--- src/rtl/pipeline_hazard_ctrl_pkg.sv ---
`default_nettype none
// ============================================================================
//  Module      : pipeline_hazard_ctrl_pkg
//  Description : Shared types and constants for the pipeline hazard
//                controller: register-file select, register index width,
//                register counts, scoreboard index helper and FSM states.
//  Revision    : 1.0  initial release
// ============================================================================
package pipeline_hazard_ctrl_pkg;

    localparam int REG_IDX_W = 3;               // register index width
    localparam int NUM_REGS  = 8;               // registers per file
    localparam int RF_TYPES  = 2;               // scalar + vector files
    localparam int SB_IDX_W  = REG_IDX_W + 1;   // {type, idx}

    typedef enum logic {
        SCALAR = 1'b0,                          // 21-bit scalar file
        VECTOR = 1'b1                           // 192-bit vector file
    } rf_type_e;

    typedef enum logic [0:0] {
        ST_IDLE  = 1'b0,
        ST_VBUSY = 1'b1
    } hz_state_e;

    // Scoreboard slot for a register: file select forms the MSB so the
    // scalar and vector files never alias each other.
    function automatic logic [SB_IDX_W-1:0] sb_index(input logic             rf_type,
                                                     input logic [REG_IDX_W-1:0] idx);
        return {rf_type, idx};
    endfunction

endpackage
`default_nettype wire

--- src/rtl/pipeline_hazard_ctrl_if.sv ---
`default_nettype none
// ============================================================================
//  Module      : pipeline_hazard_ctrl_if
//  Description : Decode-stage / hazard-controller bundle.
//                master : decode stage (drives instruction fields, flush)
//                slave  : hazard controller (drives stall/issue/bubble,
//                         vbusy and the bypass selects fwd1/fwd2)
//  Revision    : 1.0  initial release
// ============================================================================
interface pipeline_hazard_ctrl_if;
    import pipeline_hazard_ctrl_pkg::*;

    logic                 dec_valid;
    logic [REG_IDX_W-1:0] src1;
    logic [REG_IDX_W-1:0] src2;
    logic                 src1_type;
    logic                 src2_type;
    logic                 src1_use;
    logic                 src2_use;
    logic [REG_IDX_W-1:0] dest;
    logic                 dest_type;
    logic                 dest_we;
    logic                 is_vec;
    logic                 flush;
    logic                 stall;
    logic                 issue;
    logic                 bubble;
    logic                 vbusy;
    logic                 fwd1;
    logic                 fwd2;

    modport master (
        output dec_valid, src1, src2, src1_type, src2_type, src1_use, src2_use,
               dest, dest_type, dest_we, is_vec, flush,
        input  stall, issue, bubble, vbusy, fwd1, fwd2
    );

    modport slave (
        input  dec_valid, src1, src2, src1_type, src2_type, src1_use, src2_use,
               dest, dest_type, dest_we, is_vec, flush,
        output stall, issue, bubble, vbusy, fwd1, fwd2
    );

endinterface
`default_nettype wire

--- src/rtl/pipeline_hazard_ctrl_scoreboard.sv ---
`default_nettype none
// ============================================================================
//  Module      : hazard_scoreboard
//  Description : 16 write-back countdown counters (8 scalar, 8 vector)
//                indexed by {type, idx}, plus pending / bypass lookup for
//                two source operands.
//                Macro HAZARD_FWD_EN: a counter of exactly 1 is bypassable
//                (not pending, fwd asserted); otherwise any nonzero counter
//                is pending and fwd is constant 0.
//  Ports       : clk, rst_n           clock, async active-low reset
//                i_upd_en/i_upd_idx   load WB_LAT into slot at next edge
//                i_srcN_idx/i_srcN_use  source lookup
//                o_pendN/o_fwdN       pending / bypass select per source
//  Revision    : 1.0  initial release
// ============================================================================
module hazard_scoreboard
    import pipeline_hazard_ctrl_pkg::*;
#(
    parameter int WB_LAT = 3
) (
    input  wire logic                clk,
    input  wire logic                rst_n,
    input  wire logic                i_upd_en,
    input  wire logic [SB_IDX_W-1:0] i_upd_idx,
    input  wire logic [SB_IDX_W-1:0] i_src1_idx,
    input  wire logic                i_src1_use,
    input  wire logic [SB_IDX_W-1:0] i_src2_idx,
    input  wire logic                i_src2_use,
    output logic                     o_pend1,
    output logic                     o_pend2,
    output logic                     o_fwd1,
    output logic                     o_fwd2
);

    localparam int              c_cnt_w   = $clog2(WB_LAT + 1);
    localparam int              c_num_cnt = RF_TYPES * NUM_REGS;
    localparam logic [c_cnt_w-1:0] c_load = c_cnt_w'(WB_LAT);
    localparam logic [c_cnt_w-1:0] c_one  = c_cnt_w'(1);

    logic [c_cnt_w-1:0] r_cnt [c_num_cnt];
    logic [c_cnt_w-1:0] w_cnt1;
    logic [c_cnt_w-1:0] w_cnt2;

    // A new write overrides the decrement of its own slot; all other
    // nonzero slots count down and stick at zero.
    always_ff @(posedge clk or negedge rst_n) begin
        if (!rst_n) begin
            for (int i = 0; i < c_num_cnt; i++) r_cnt[i] <= '0;
        end else begin
            for (int i = 0; i < c_num_cnt; i++) begin
                if (i_upd_en && (i_upd_idx == SB_IDX_W'(i)))
                    r_cnt[i] <= c_load;
                else if (r_cnt[i] != '0)
                    r_cnt[i] <= r_cnt[i] - c_one;
            end
        end
    end

    // Lookups read the pre-update value, so an instruction whose source
    // equals its own destination never hazards against itself.
    assign w_cnt1 = r_cnt[i_src1_idx];
    assign w_cnt2 = r_cnt[i_src2_idx];

`ifdef HAZARD_FWD_EN
    // Final write-back cycle: value is on the bypass network.
    assign o_pend1 = i_src1_use && (w_cnt1 > c_one);
    assign o_pend2 = i_src2_use && (w_cnt2 > c_one);
    assign o_fwd1  = i_src1_use && (w_cnt1 == c_one);
    assign o_fwd2  = i_src2_use && (w_cnt2 == c_one);
`else
    assign o_pend1 = i_src1_use && (w_cnt1 != '0);
    assign o_pend2 = i_src2_use && (w_cnt2 != '0);
    assign o_fwd1  = 1'b0;
    assign o_fwd2  = 1'b0;
`endif

endmodule
`default_nettype wire

--- src/rtl/pipeline_hazard_ctrl.sv ---
`default_nettype none
// ============================================================================
//  Module      : pipeline_hazard_ctrl
//  Description : In-order pipeline hazard controller. Detects RAW hazards
//                through a write-back scoreboard and structural hazards
//                while a multi-beat vector op occupies execute; produces
//                stall / issue / bubble and bypass selects.
//                Optional macro HAZARD_FWD_EN enables last-cycle bypassing.
//  Ports       : clk    rising-edge clock
//                rst_n  asynchronous active-low reset
//                hz     pipeline_hazard_ctrl_if.slave (decode fields in,
//                       stall/issue/bubble/vbusy/fwd1/fwd2 out)
//  Revision    : 1.0  initial release
// ============================================================================
module pipeline_hazard_ctrl
    import pipeline_hazard_ctrl_pkg::*;
#(
    parameter int WB_LAT    = 3,
    parameter int VEC_BEATS = 4
) (
    input  wire logic             clk,
    input  wire logic             rst_n,
    pipeline_hazard_ctrl_if.slave hz
);

    localparam logic [0:0] c_st_idle   = ST_IDLE;
    localparam logic [0:0] c_st_vbusy  = ST_VBUSY;
    localparam logic       c_vec_multi = (VEC_BEATS > 1);
    // Issue cycle is beat 1, so VBUSY covers the remaining VEC_BEATS-1 beats.
    localparam logic [3:0] c_beat_load = (VEC_BEATS > 1) ? 4'(VEC_BEATS - 2) : 4'd0;

    logic [0:0] r_state;
    logic [3:0] r_beat;
    logic       w_pend1;
    logic       w_pend2;
    logic       w_raw_hz;
    logic       w_struct_hz;
    logic       w_go;
    logic       w_stall;
    logic       w_issue;

    hazard_scoreboard #(
        .WB_LAT (WB_LAT)
    ) u_scoreboard (
        .clk        (clk),
        .rst_n      (rst_n),
        .i_upd_en   (w_issue && hz.dest_we),
        .i_upd_idx  (sb_index(hz.dest_type, hz.dest)),
        .i_src1_idx (sb_index(hz.src1_type, hz.src1)),
        .i_src1_use (hz.src1_use),
        .i_src2_idx (sb_index(hz.src2_type, hz.src2)),
        .i_src2_use (hz.src2_use),
        .o_pend1    (w_pend1),
        .o_pend2    (w_pend2),
        .o_fwd1     (hz.fwd1),
        .o_fwd2     (hz.fwd2)
    );

    assign w_raw_hz    = w_pend1 | w_pend2;
    assign w_struct_hz = (r_state == c_st_vbusy);
    // rst_n gating keeps issue low while reset is held with decode valid.
    assign w_go        = rst_n & hz.dec_valid & ~hz.flush;
    assign w_stall     = w_go & (w_raw_hz | w_struct_hz);
    assign w_issue     = w_go & ~w_stall;

    assign hz.stall  = w_stall;
    assign hz.issue  = w_issue;
    assign hz.bubble = ~w_issue;
    assign hz.vbusy  = w_struct_hz;

    always_ff @(posedge clk or negedge rst_n) begin
        if (!rst_n) begin
            r_state <= c_st_idle;
            r_beat  <= 4'd0;
        end else begin
            case (r_state)
                c_st_idle: begin
                    if (w_issue && hz.is_vec && c_vec_multi) begin
                        r_state <= c_st_vbusy;
                        r_beat  <= c_beat_load;
                    end
                end
                c_st_vbusy: begin
                    if (r_beat == 4'd0)
                        r_state <= c_st_idle;
                    else
                        r_beat  <= r_beat - 4'd1;
                end
                default: begin
                    r_state <= c_st_idle;
                    r_beat  <= 4'd0;
                end
            endcase
        end
    end

endmodule
`default_nettype wire

--- src/flat_wrapper.sv ---
// flat-port wrapper written by rule: the top's interface ports become plain ports
module pipeline_hazard_ctrl_flat import pipeline_hazard_ctrl_pkg::*;
#(
    parameter int WB_LAT    = 3,
    parameter int VEC_BEATS = 4
)
  (clk, rst_n, hz_dec_valid, hz_src1, hz_src2, hz_src1_type, hz_src2_type, hz_src1_use, hz_src2_use, hz_dest, hz_dest_type, hz_dest_we, hz_is_vec, hz_flush, hz_stall, hz_issue, hz_bubble, hz_vbusy, hz_fwd1, hz_fwd2);
  pipeline_hazard_ctrl_if hz_i ();
  input  wire logic clk;
  input  wire logic rst_n;
  input wire logic [$bits(hz_i.dec_valid)-1:0] hz_dec_valid;
  input wire logic [$bits(hz_i.src1)-1:0] hz_src1;
  input wire logic [$bits(hz_i.src2)-1:0] hz_src2;
  input wire logic [$bits(hz_i.src1_type)-1:0] hz_src1_type;
  input wire logic [$bits(hz_i.src2_type)-1:0] hz_src2_type;
  input wire logic [$bits(hz_i.src1_use)-1:0] hz_src1_use;
  input wire logic [$bits(hz_i.src2_use)-1:0] hz_src2_use;
  input wire logic [$bits(hz_i.dest)-1:0] hz_dest;
  input wire logic [$bits(hz_i.dest_type)-1:0] hz_dest_type;
  input wire logic [$bits(hz_i.dest_we)-1:0] hz_dest_we;
  input wire logic [$bits(hz_i.is_vec)-1:0] hz_is_vec;
  input wire logic [$bits(hz_i.flush)-1:0] hz_flush;
  output wire logic [$bits(hz_i.stall)-1:0] hz_stall;
  output wire logic [$bits(hz_i.issue)-1:0] hz_issue;
  output wire logic [$bits(hz_i.bubble)-1:0] hz_bubble;
  output wire logic [$bits(hz_i.vbusy)-1:0] hz_vbusy;
  output wire logic [$bits(hz_i.fwd1)-1:0] hz_fwd1;
  output wire logic [$bits(hz_i.fwd2)-1:0] hz_fwd2;
  assign hz_i.dec_valid = hz_dec_valid;
  assign hz_i.src1 = hz_src1;
  assign hz_i.src2 = hz_src2;
  assign hz_i.src1_type = hz_src1_type;
  assign hz_i.src2_type = hz_src2_type;
  assign hz_i.src1_use = hz_src1_use;
  assign hz_i.src2_use = hz_src2_use;
  assign hz_i.dest = hz_dest;
  assign hz_i.dest_type = hz_dest_type;
  assign hz_i.dest_we = hz_dest_we;
  assign hz_i.is_vec = hz_is_vec;
  assign hz_i.flush = hz_flush;
  assign hz_stall = hz_i.stall;
  assign hz_issue = hz_i.issue;
  assign hz_bubble = hz_i.bubble;
  assign hz_vbusy = hz_i.vbusy;
  assign hz_fwd1 = hz_i.fwd1;
  assign hz_fwd2 = hz_i.fwd2;
  pipeline_hazard_ctrl #(.WB_LAT(WB_LAT), .VEC_BEATS(VEC_BEATS)) u_core (.clk(clk), .rst_n(rst_n), .hz(hz_i));
endmodule
--- config.mk ---
export PLATFORM = asap7
export DESIGN_NAME = pipeline_hazard_ctrl_flat
export DESIGN_NICKNAME = d
export VERILOG_FILES = /design/src/rtl/pipeline_hazard_ctrl_pkg.sv /design/src/rtl/pipeline_hazard_ctrl_if.sv /design/src/rtl/pipeline_hazard_ctrl_scoreboard.sv /design/src/rtl/pipeline_hazard_ctrl.sv /design/src/flat_wrapper.sv
export SDC_FILE = /design/constraint.sdc
export NUM_CORES = 1
export LEC_CHECK = 0
export CORE_AREA = 0.5 0.5 10.2 10.4
export CORNER = BC
export CTS_BUF_LIST = BUFx4_ASAP7_75t_R BUFx8_ASAP7_75t_R
export DETAILED_ROUTE_END_ITERATION = 6
export DIE_AREA = 0 0 10.7 10.9
export DONT_BUFFER_PORTS = 1
export SLEW_MARGIN = 10
export SYNTH_ARGS = -nofsm -noshare
export SYNTH_HDL_FRONTEND = slang
export SYNTH_SLANG_ARGS = --single-unit
--- constraint.sdc ---
# times in ps, capacitances in fF
create_clock -name clk -period 260 [get_ports clk]
set_input_delay 52 -clock clk [delete_from_list [all_inputs] [get_ports clk]]
set_output_delay 52 -clock clk [all_outputs]
set_load 1 [all_outputs]
**After elaboration in Yosys (flattened, before gate mapping)**

Cells that the tools add are included.

- Output and inout port bits: 6
- Input bits: 20
- Word-level logic and storage cells: 167
- Bits in registers: 37

- Mux-type cells: 44
- Reductions and logical operators: 57
- Equal/unequal tests: 17
- $add $sub $neg: 17
- Bitwise logic cells: 12
- Order comparisons: 2

Operators with widths:

| cell | number |
|---|---|
| 2-bit 2-to-1 mux | 36 |
| 2-bit nonzero test | 34 |
| 4-bit equality test, second input constant | 8 |
| 2-bit by 1-bit subtractor with 2-bit output, second input constant | 16 |
| 1-bit logical AND | 20 |
| 2-bit binary-select mux with 4-bit select | 2 |
| 4-bit by 3-bit equality test with 1-bit output, second input constant | 4 |
| 5-bit greater-or-equal comparator, second input constant | 2 |
| 4-bit NOT with 5-bit output | 2 |
| 4-bit by 2-bit equality test with 1-bit output, second input constant | 2 |
| 4-bit logical NOT | 2 |
| 4-bit 2-to-1 mux | 2 |
| 4-bit one-hot mux with 2 select lines | 1 |
| 1-bit AND | 4 |
| 4-bit by 1-bit equality test with 1-bit output, second input constant | 1 |
| 1-bit NOT | 4 |
| 4-bit by 1-bit subtractor with 4-bit output, second input constant | 1 |
| 1-bit 2-to-1 mux | 2 |
| 2-bit by 1-bit inequality test with 1-bit output, second input constant | 1 |
| 2-bit inequality test, second input constant | 1 |
| 1-bit bitwise OR | 2 |
| 1-bit one-hot mux with 2 select lines | 1 |
| 2-bit AND reduction | 1 |

**Longest topological paths before layout**

Gate-level depths: netlist of the first run.

- Depth after elaboration: 14
- Depth in mapped cells: 8

**Cells and area by module**

From an unflattened synthesis of the first run, not the netlist that was laid out.

- Cells, all modules: 203
- Area, all modules: 30.181 um2

By module, submodules not included:

| module | area each (um2) | times used | sequential area each (um2) | cells each |
|---|---|---|---|---|
| hazard_scoreboard | 25.719 | 1 | 12.131 | 172 |
| pipeline_hazard_ctrl | 4.461 | 1 | 1.895 | 31 |

**Least setup slack after synthesis of the first run**

Ideal clock, no wire load.

- Kind: input port to output port
- Start point: input port hz_src2[2]
- End point: output port hz_stall
- Data arrival time: 188.1 ps
- Buffers on the path: 2
- Cell stages on the path: 7
- Slack: 19.9 ps
- Cells stage by stage: BUFx2 OA211x2 OA33x2 AO31x2 NOR2x2 BUFx3 NOR2x1

- Word-level cells in the longest chain between the ends: 9

Ends and longest elaborated chain:

| item | line | source |
|---|---|---|
| start, declared | flat_wrapper.sv:13 | `input wire logic [$bits(hz_i.src2)-1:0] hz_src2;` |
| 4-bit NOT with 5-bit output (not written as such) | pipeline_hazard_ctrl_scoreboard.sv:62 | `assign w_cnt2 = r_cnt[i_src2_idx];` |
| 2-bit binary-select mux with 4-bit select | pipeline_hazard_ctrl_scoreboard.sv:62 |  |
| 2-bit 2-to-1 mux (not written as such) (2 in a row) | pipeline_hazard_ctrl_scoreboard.sv:62 |  |
| 2-bit nonzero test | pipeline_hazard_ctrl_scoreboard.sv:72 | `assign o_pend2 = i_src2_use && (w_cnt2 != '0);` |
| 1-bit logical AND | pipeline_hazard_ctrl_scoreboard.sv:72 |  |
| 1-bit bitwise OR | pipeline_hazard_ctrl.sv:59 | `assign w_raw_hz = w_pend1 \| w_pend2;` |
| 1-bit bitwise OR | pipeline_hazard_ctrl.sv:63 | `assign w_stall = w_go & (w_raw_hz \| w_struct_hz);` |
| 1-bit AND | pipeline_hazard_ctrl.sv:63 |  |
| end, declared | flat_wrapper.sv:23 | `output wire logic [$bits(hz_i.stall)-1:0] hz_stall;` |

Every way passes these cells. The select of a mux whose other input is x is not followed.

**Worst setup path in the final report of the first run**

- Start point: register u_core.u_scoreboard.r_cnt[20] (netlist bit)
- End point: output port hz_issue

- Word-level cells in the longest chain between the ends: 10
- Elaborated cells between the ends (all ways): 15

Ends and longest elaborated chain:

| item | line | source |
|---|---|---|
| start, declared | pipeline_hazard_ctrl_scoreboard.sv:40 | `logic [c_cnt_w-1:0] r_cnt [c_num_cnt];` |
| start signal, assigned by index | pipeline_hazard_ctrl_scoreboard.sv:52 | `r_cnt[i] <= c_load;` |
| start signal, assigned by index | pipeline_hazard_ctrl_scoreboard.sv:54 | `r_cnt[i] <= r_cnt[i] - c_one;` |
| 2-bit binary-select mux with 4-bit select, on equally long branches | pipeline_hazard_ctrl_scoreboard.sv:61, pipeline_hazard_ctrl_scoreboard.sv:62 |  |
| 2-bit 2-to-1 mux, on equally long branches (2 in a row) | pipeline_hazard_ctrl_scoreboard.sv:61, pipeline_hazard_ctrl_scoreboard.sv:62 |  |
| 2-bit nonzero test, on equally long branches | pipeline_hazard_ctrl_scoreboard.sv:71, pipeline_hazard_ctrl_scoreboard.sv:72 |  |
| 1-bit logical AND, on equally long branches | pipeline_hazard_ctrl_scoreboard.sv:71, pipeline_hazard_ctrl_scoreboard.sv:72 |  |
| 1-bit bitwise OR (*) | pipeline_hazard_ctrl.sv:59 |  |
| 1-bit bitwise OR (*) | pipeline_hazard_ctrl.sv:63 |  |
| 1-bit AND (*) | pipeline_hazard_ctrl.sv:63 |  |
| 1-bit NOT (*) | pipeline_hazard_ctrl.sv:64 | `assign w_issue = w_go & ~w_stall;` |
| 1-bit AND (*) | pipeline_hazard_ctrl.sv:64 |  |
| end, declared | flat_wrapper.sv:24 | `output wire logic [$bits(hz_i.issue)-1:0] hz_issue;` |

Every way passes the cells marked *; elsewhere a longest branch is shown, timed or not. The select of a mux whose other input is x is not followed.

==> results.json, run 1 <==
{
  "status": "finished, violations left",
  "violations": "setup timing",
  "synth_top_cell_by_area": "DFFASRHQNx1",
  "htreeDepth": 2,
  "synthSimpleGateAreaFrac_pct": 21.6,
  "dieArea_sq_um": 117,
  "worst_setup_path_start_kind": "flip-flop",
  "p_leak_nw": 15.4,
  "tightest_slew_ps": 124,
  "ios": 26,
  "peakVddDrop_v": 0.00254,
  "io_buffers": 0,
  "cts_buffers": 5,
  "grtUsageTotal_pct": 6.47,
  "hold_viol_final": 0,
  "setup_tns_ps": -3.67,
  "drc": 0,
  "fmax_mhz": 3790,
  "final.min_clock_period_ps": 264,
  "dpl_cell_area_sq_um": 34.5,
  "grt_pass1_vias": 1974,
  "cts_tree": "done",
  "endpoint_kind": "output pin",
  "synth.avg_cell_area_sq_um": 0.139,
  "drive_above_1_share_pct": 15.7,
  "grt_max_degree": 38,
  "cp_cell_sequence": "NAND3x1, OA211x2, OA33x2, AO31x2, OR3x1, INVx1",
  "arrival_ps": 212,
  "synth_xor_xnor_area_share_pct": 0,
  "initial_core_util_pct": 34.1,
  "ff_latch_area_sq_um": 14.0,
  "multi_input_area_sq_um": 14.5,
  "synthCells": 229,
  "finalClockSkew_ps": 2.23,
  "cpMaxStageDelayCell": "DFFASRHQNx1",
  "ys_seq_area_share_pct": 44.0,
  "nets": 288,
  "synth.distinct_cells": 26,
  "post_drt_wl_per_cell_microns": 1.79,
  "finalWeightedCongestion": 0.547,
  "n_antenna_cell": 0,
  "slew_headroom_pct": 61.4,
  "die_y_microns": 10.9,
  "numClockSinks": 37,
  "ctsLongestPathBuffers": 2,
  "use_m2_pct": 16.4,
  "avgViaCountPerCell": 6.68,
  "grtUsagem4_pct": 2.27,
  "synth_comb_area_leader": "compound AO/OA/AOI/OAI gates",
  "critPathLaunch": "u_core.u_scoreboard.r_cnt[20]$_DFFE_PN0P_",
  "rsz0062_at_grt": "yes",
  "syn_area_sq_um": 31.9,
  "synth-seq-cells": 37,
  "final_cell_count_no_fill": 340,
  "cts-root-buf": "BUFx4",
  "grt-ovfl-total": 0,
  "crit_required_ps": 208,
  "post-place-cells": 325,
  "vias": 2270,
  "synth_top_area_share_pct": 44.0,
  "fin_ws_ps": -3.67,
  "core_sq_um": 93.4,
  "worstHoldStart": "hz_dest_we",
  "gr-usage-m3_pct": 11.6,
  "drt_iter0_drc": 30,
  "rows": 36,
  "whs_ps": 12.5,
  "drt-pass1-iter-count": 3,
  "synthAdderAreaFrac_pct": 0,
  "dp_hpwl_microns": 453,
  "maxCapViolCount": 0,
  "r2r-start": "u_core.u_scoreboard.r_cnt[20]$_DFFE_PN0P_",
  "hold_class": "in2reg",
  "totalWireLength_microns": 609,
  "crit_type": "reg2out",
  "final_cell_area_sq_um": 35.8,
  "setup_violations": 1,
  "yosys-top-cells-area": "DFFASRHQNx1, AO32x1, INVx1, AND3x1, AOI211x1",
  "path_clk_slew_ps": 17,
  "insertion_delay_ps": 41,
  "maxSlewViolCount": 0,
  "syn_to_final_growth_pct": 12.4,
  "die_w_microns": 10.7,
  "postRouteAntennaNets": 0,
  "fillers": 472,
  "grt_busiest_layer": "M2",
  "grt_pass1_wl_microns": 955,
  "powerDensity_nw_per_um2": 9780,
  "cpPeakStageDelay_ps": 54,
  "critPathMaxFanout": 4,
  "ctsResizeCount": 0,
  "synth_compound_area_share_pct": 23.6,
  "synth_warnings": 1,
  "fin_crit_sh_pct": 101
}
state kept, by name (all words and copies together), names as in the netlist:
name                       count
u_core.u_scoreboard.r_cnt     32
u_core.r_beat                  4
u_core.hz.vbusy                1
critical path, delay by kind of cell (launching register included):
kind	cells	cell delay [ps]
and+or+nand+nor	2	34
buffers and inverters	1	9
AOI/OAI and AO/OA	3	72
DFF	1	54
layer usage:
| layer | vias up | wire length, microns |
|---|---|---|
| M7 | - | 0 |
| M6 | 0 | 0 |
| M5 | 0 | 19 |
| M4 | 20 | 55 |
| M3 | 102 | 280 |
| M2 | 1288 | 254 |
| M1 | 860 | - |
through the flow:
stage / util [%] / power (mW) / setup slack [ps]
after floorplan: - / 0.225 / 19.9
after global placement: 36.9 / 0.220 / 31.2
after detailed placement: 36.9 / 0.221 / 30.8
after CTS: 38.2 / 0.351 / -5.11
after global routing: 38.3 / 0.363 / -10.3
final: 38.3 / 0.350 / -3.67
layout by cell type, fill, tap and decap left out, drive strengths merged:
| cell type | instances |
|---|---|
| AOI211 | 8 |
| OR3 | 2 |
| TIELO | 2 |
| NAND2 | 9 |
| OA211 | 8 |
| AOI21 | 2 |
| AO21 | 1 |
| INV | 50 |
| AO22 | 8 |
| AND3 | 20 |
| OR2 | 2 |
| AO31 | 1 |
| OR4 | 3 |
| NAND3 | 8 |
| AND4 | 9 |
| OA33 | 3 |
| TIEHI | 37 |
| DFFASRHQN | 37 |
| AO32 | 27 |
| BUF | 14 |
| AND2 | 10 |
| NOR2 | 7 |
cells by family after synthesis:
logic type             after synthesis
AND/OR/NAND/NOR                     69
buffers and inverters               63
AO/OA/AOI/OAI                       58
flip-flops                          37
other                                2
layout make-up:
type | instances | share of cell area, %
clock buffer | 5 | 1.42
clock inverter | 2 | 0.366
inverter | 48 | 5.86
multi-input combinational | 128 | 40.4
sequential | 37 | 39.2
tap | 72 | 5.86
tie | 39 | 4.76
timing repair buffer | 9 | 2.16
path summary, 6_finish.rpt:
| kind | endpoint | slack [ps] | depth (start not counted) |
|---|---|---|---|
| setup / recovery | hz_issue | -4 | 6 |
| hold / removal | u_core.u_scoreboard.r_cnt[2]$_DFFE_PN0P_ | 13 | 1 |
| setup reg to reg | u_core.u_scoreboard.r_cnt[22]$_DFFE_PN0P_ | 36 | 8 |
| hold reg to reg | u_core.u_scoreboard.r_cnt[10]$_DFFE_PN0P_ | 46 | 1 |
| max in group asynchronous | u_core.r_beat[0]$_DFFE_PN0P_ | 205 | 1 |
| min in group asynchronous | u_core.u_scoreboard.r_cnt[22]$_DFFE_PN0P_ | 29 | 1 |
cells in the mapped netlist (all sizes together):
master,number
OR2,2
DFFASRHQN,37
OA33,3
AND2,10
AND3,20
NAND2,9
AOI21,2
AOI211,8
AO32,27
OA211,8
TIELO,1
NOR2,6
AND4,9
BUF,15
OR4,3
INV,48
AO31,1
NAND3,8
AO22,8
TIEHI,1
OR3,2
AO21,1
timing repair:
action / 4_1_cts / 5_1_grt
setup buffers: 4 / 2
hold buffers: 1 / 0
pin swaps: 4 / 1
endpoints found under the hold margin: 37 / 0
gates cloned: 1 / 0
endpoints found under the setup margin: 2 / 3
power breakdown:
group	total (mW)	switching (mW)	internal, mW	leakage, nW
Sequential	0.136	0.00556	0.130	3.70
Combinational	0.0939	0.0576	0.0364	11.2
Clock	0.121	0.0713	0.0495	0.462
Total	0.350	0.134	0.216	15.4
Power figures use the tool's default switching activity.
==> inputs of run 2 (changes only) <==
--- a/config.mk
+++ b/config.mk
@@ -11,6 +11,7 @@
 export DETAILED_ROUTE_END_ITERATION = 6
 export DIE_AREA = 0 0 10.7 10.9
 export DONT_BUFFER_PORTS = 1
+export SKIP_CTS_REPAIR_TIMING = 1
 export SLEW_MARGIN = 10
 export SYNTH_ARGS = -nofsm -noshare
 export SYNTH_HDL_FRONTEND = slang
==> results.json, run 2 (synthesis gave the netlist of run 1 again) <==
{
  "final_cell_count_no_fill": 338,
  "syn_to_final_growth_pct": 11.9,
  "critPathMaxFanout": 4,
  "worst_setup_path_start_kind": "flip-flop",
  "cts_buffers": 5,
  "fin_crit_sh_pct": 102,
  "arrival_ps": 213,
  "finalClockSkew_ps": 2.19,
  "endpoint_kind": "output pin",
  "post_drt_wl_per_cell_microns": 1.79,
  "postRouteAntennaNets": 0,
  "cp_cell_sequence": "NAND3x1, OA211x2, OA33x2, AO31x2, OR3x1, INVx1",
  "fmax_mhz": 3770,
  "final_cell_area_sq_um": 35.6,
  "p_leak_nw": 15.1,
  "insertion_delay_ps": 41,
  "maxCapViolCount": 0,
  "grt-ovfl-total": 0,
  "rows": 36,
  "avgViaCountPerCell": 6.66,
  "cpPeakStageDelay_ps": 54,
  "final.min_clock_period_ps": 265,
  "drive_above_1_share_pct": 15.0,
  "drc": 0,
  "ctsLongestPathBuffers": 2,
  "die_w_microns": 10.7,
  "htreeDepth": 2,
  "core_sq_um": 93.4,
  "post-place-cells": 325,
  "slew_headroom_pct": 61.9,
  "grtUsageTotal_pct": 6.29,
  "status": "finished, violations left",
  "drt_iter0_drc": 51,
  "die_y_microns": 10.9,
  "whs_ps": 13.0,
  "hold_viol_final": 0,
  "layout_commonest_cell": "INVx1",
  "peakVddDrop_v": 0.00256,
  "grt_max_degree": 39,
  "maxSlewViolCount": 0,
  "regMostFlops": "u_core.u_scoreboard.r_cnt",
  "initial_core_util_pct": 34.1,
  "cpMaxStageDelayCell": "DFFASRHQNx1",
  "ios": 26,
  "critPathTopFamily": "compound AO/OA/AOI/OAI gates",
  "largest_register_ffs": 32,
  "nets": 286,
  "dieArea_sq_um": 117,
  "crit_type": "reg2out",
  "crit_required_ps": 208,
  "path_clk_slew_ps": 16,
  "most-common-layout-cells": "INVx1, DFFASRHQNx1, TIEHIx1",
  "dpl_cell_area_sq_um": 34.5,
  "powerDensity_nw_per_um2": 9780,
  "vias": 2251,
  "numClockSinks": 37,
  "violations": "setup timing",
  "drt-pass1-iter-count": 3,
  "totalWireLength_microns": 605,
  "cts-root-buf": "BUFx4",
  "hold_class": "in2reg",
  "cts_tree": "done",
  "rsz0062_at_grt": "yes",
  "dp_hpwl_microns": 453,
  "setup_violations": 1,
  "n_antenna_cell": 0,
  "io_buffers": 0,
  "grt_pass1_wl_microns": 934,
  "tightest_slew_ps": 122,
  "fin_ws_ps": -5.42,
  "grt_pass1_vias": 1941,
  "cp_num_buf_inv": 1,
  "finalWeightedCongestion": 0.547
}
[run 2: cell types whose count changed in the layout (fill, tap and decap cells not counted), sizes merged]
cell  change
BUF       -2
[run 2: power by group]
group | total, mW | switching, mW | internal, mW
Clock | 0.121 | 0.0711 | 0.0495
Sequential | 0.136 | 0.00558 | 0.130
Combinational | 0.0926 | 0.0568 | 0.0357
Total | 0.349 | 0.134 | 0.215
[run 2: worst reg2reg max path, stage by stage (launching register included)]
cell and delay [ps]:
DFFASRHQNx1 53, NAND3x1 16, OA211x2 21, OA33x2 19, AND4x2 33, NOR2x2 13
BUFx3 19, BUFx3 22, AO32x1 27
[run 2: cell type report]
type	count	area, sq um
fill	471	57.8
tie	39	1.71
tap	72	2.10
sequential	37	14.0
clock inverter	2	0.131
timing repair buffer	7	0.598
multi-input combinational	128	14.5
clock buffer	5	0.510
inverter	48	2.10
[run 2: routing by layer]
layer  routed length (microns)  track usage (%)  up-vias
M7                           0                0        -
M6                           0                0        0
M5                          19             1.77        0
M4                          50             2.31       20
M3                         278             11.4       93
M2                         257             15.6     1282
M1                           -                -      856
[run 2: per-stage QoR]
step | util (%) | setup TNS, ps | power, mW | setup WS (ps)
after floorplan | - | 0 | 0.225 | 19.9
after global placement | 36.9 | 0 | 0.220 | 31.2
after detailed placement | 36.9 | 0 | 0.221 | 30.8
after CTS | 37.6 | -19.0 | 0.340 | -13.3
after global routing | 38.2 | -17.7 | 0.362 | -12.6
final | 38.2 | -5.42 | 0.349 | -5.42
[run 2: final timing paths]
kind | startpoint | end | slack (ps) | cells after the start
min | hz_is_vec | u_core.hz.vbusy$_DFF_PN0_ | 13 | 1
max | u_core.u_scoreboard.r_cnt[20]$_DFFE_PN0P_ | hz_issue | -5 | 6
min reg2reg | u_core.u_scoreboard.r_cnt[10]$_DFFE_PN0P_ | u_core.u_scoreboard.r_cnt[10]$_DFFE_PN0P_ | 46 | 1
max reg2reg | u_core.u_scoreboard.r_cnt[0]$_DFFE_PN0P_ | u_core.u_scoreboard.r_cnt[22]$_DFFE_PN0P_ | 34 | 8
max in group asynchronous | rst_n | u_core.hz.vbusy$_DFF_PN0_ | 203 | 1
min in group asynchronous | rst_n | u_core.u_scoreboard.r_cnt[22]$_DFFE_PN0P_ | 29 | 1
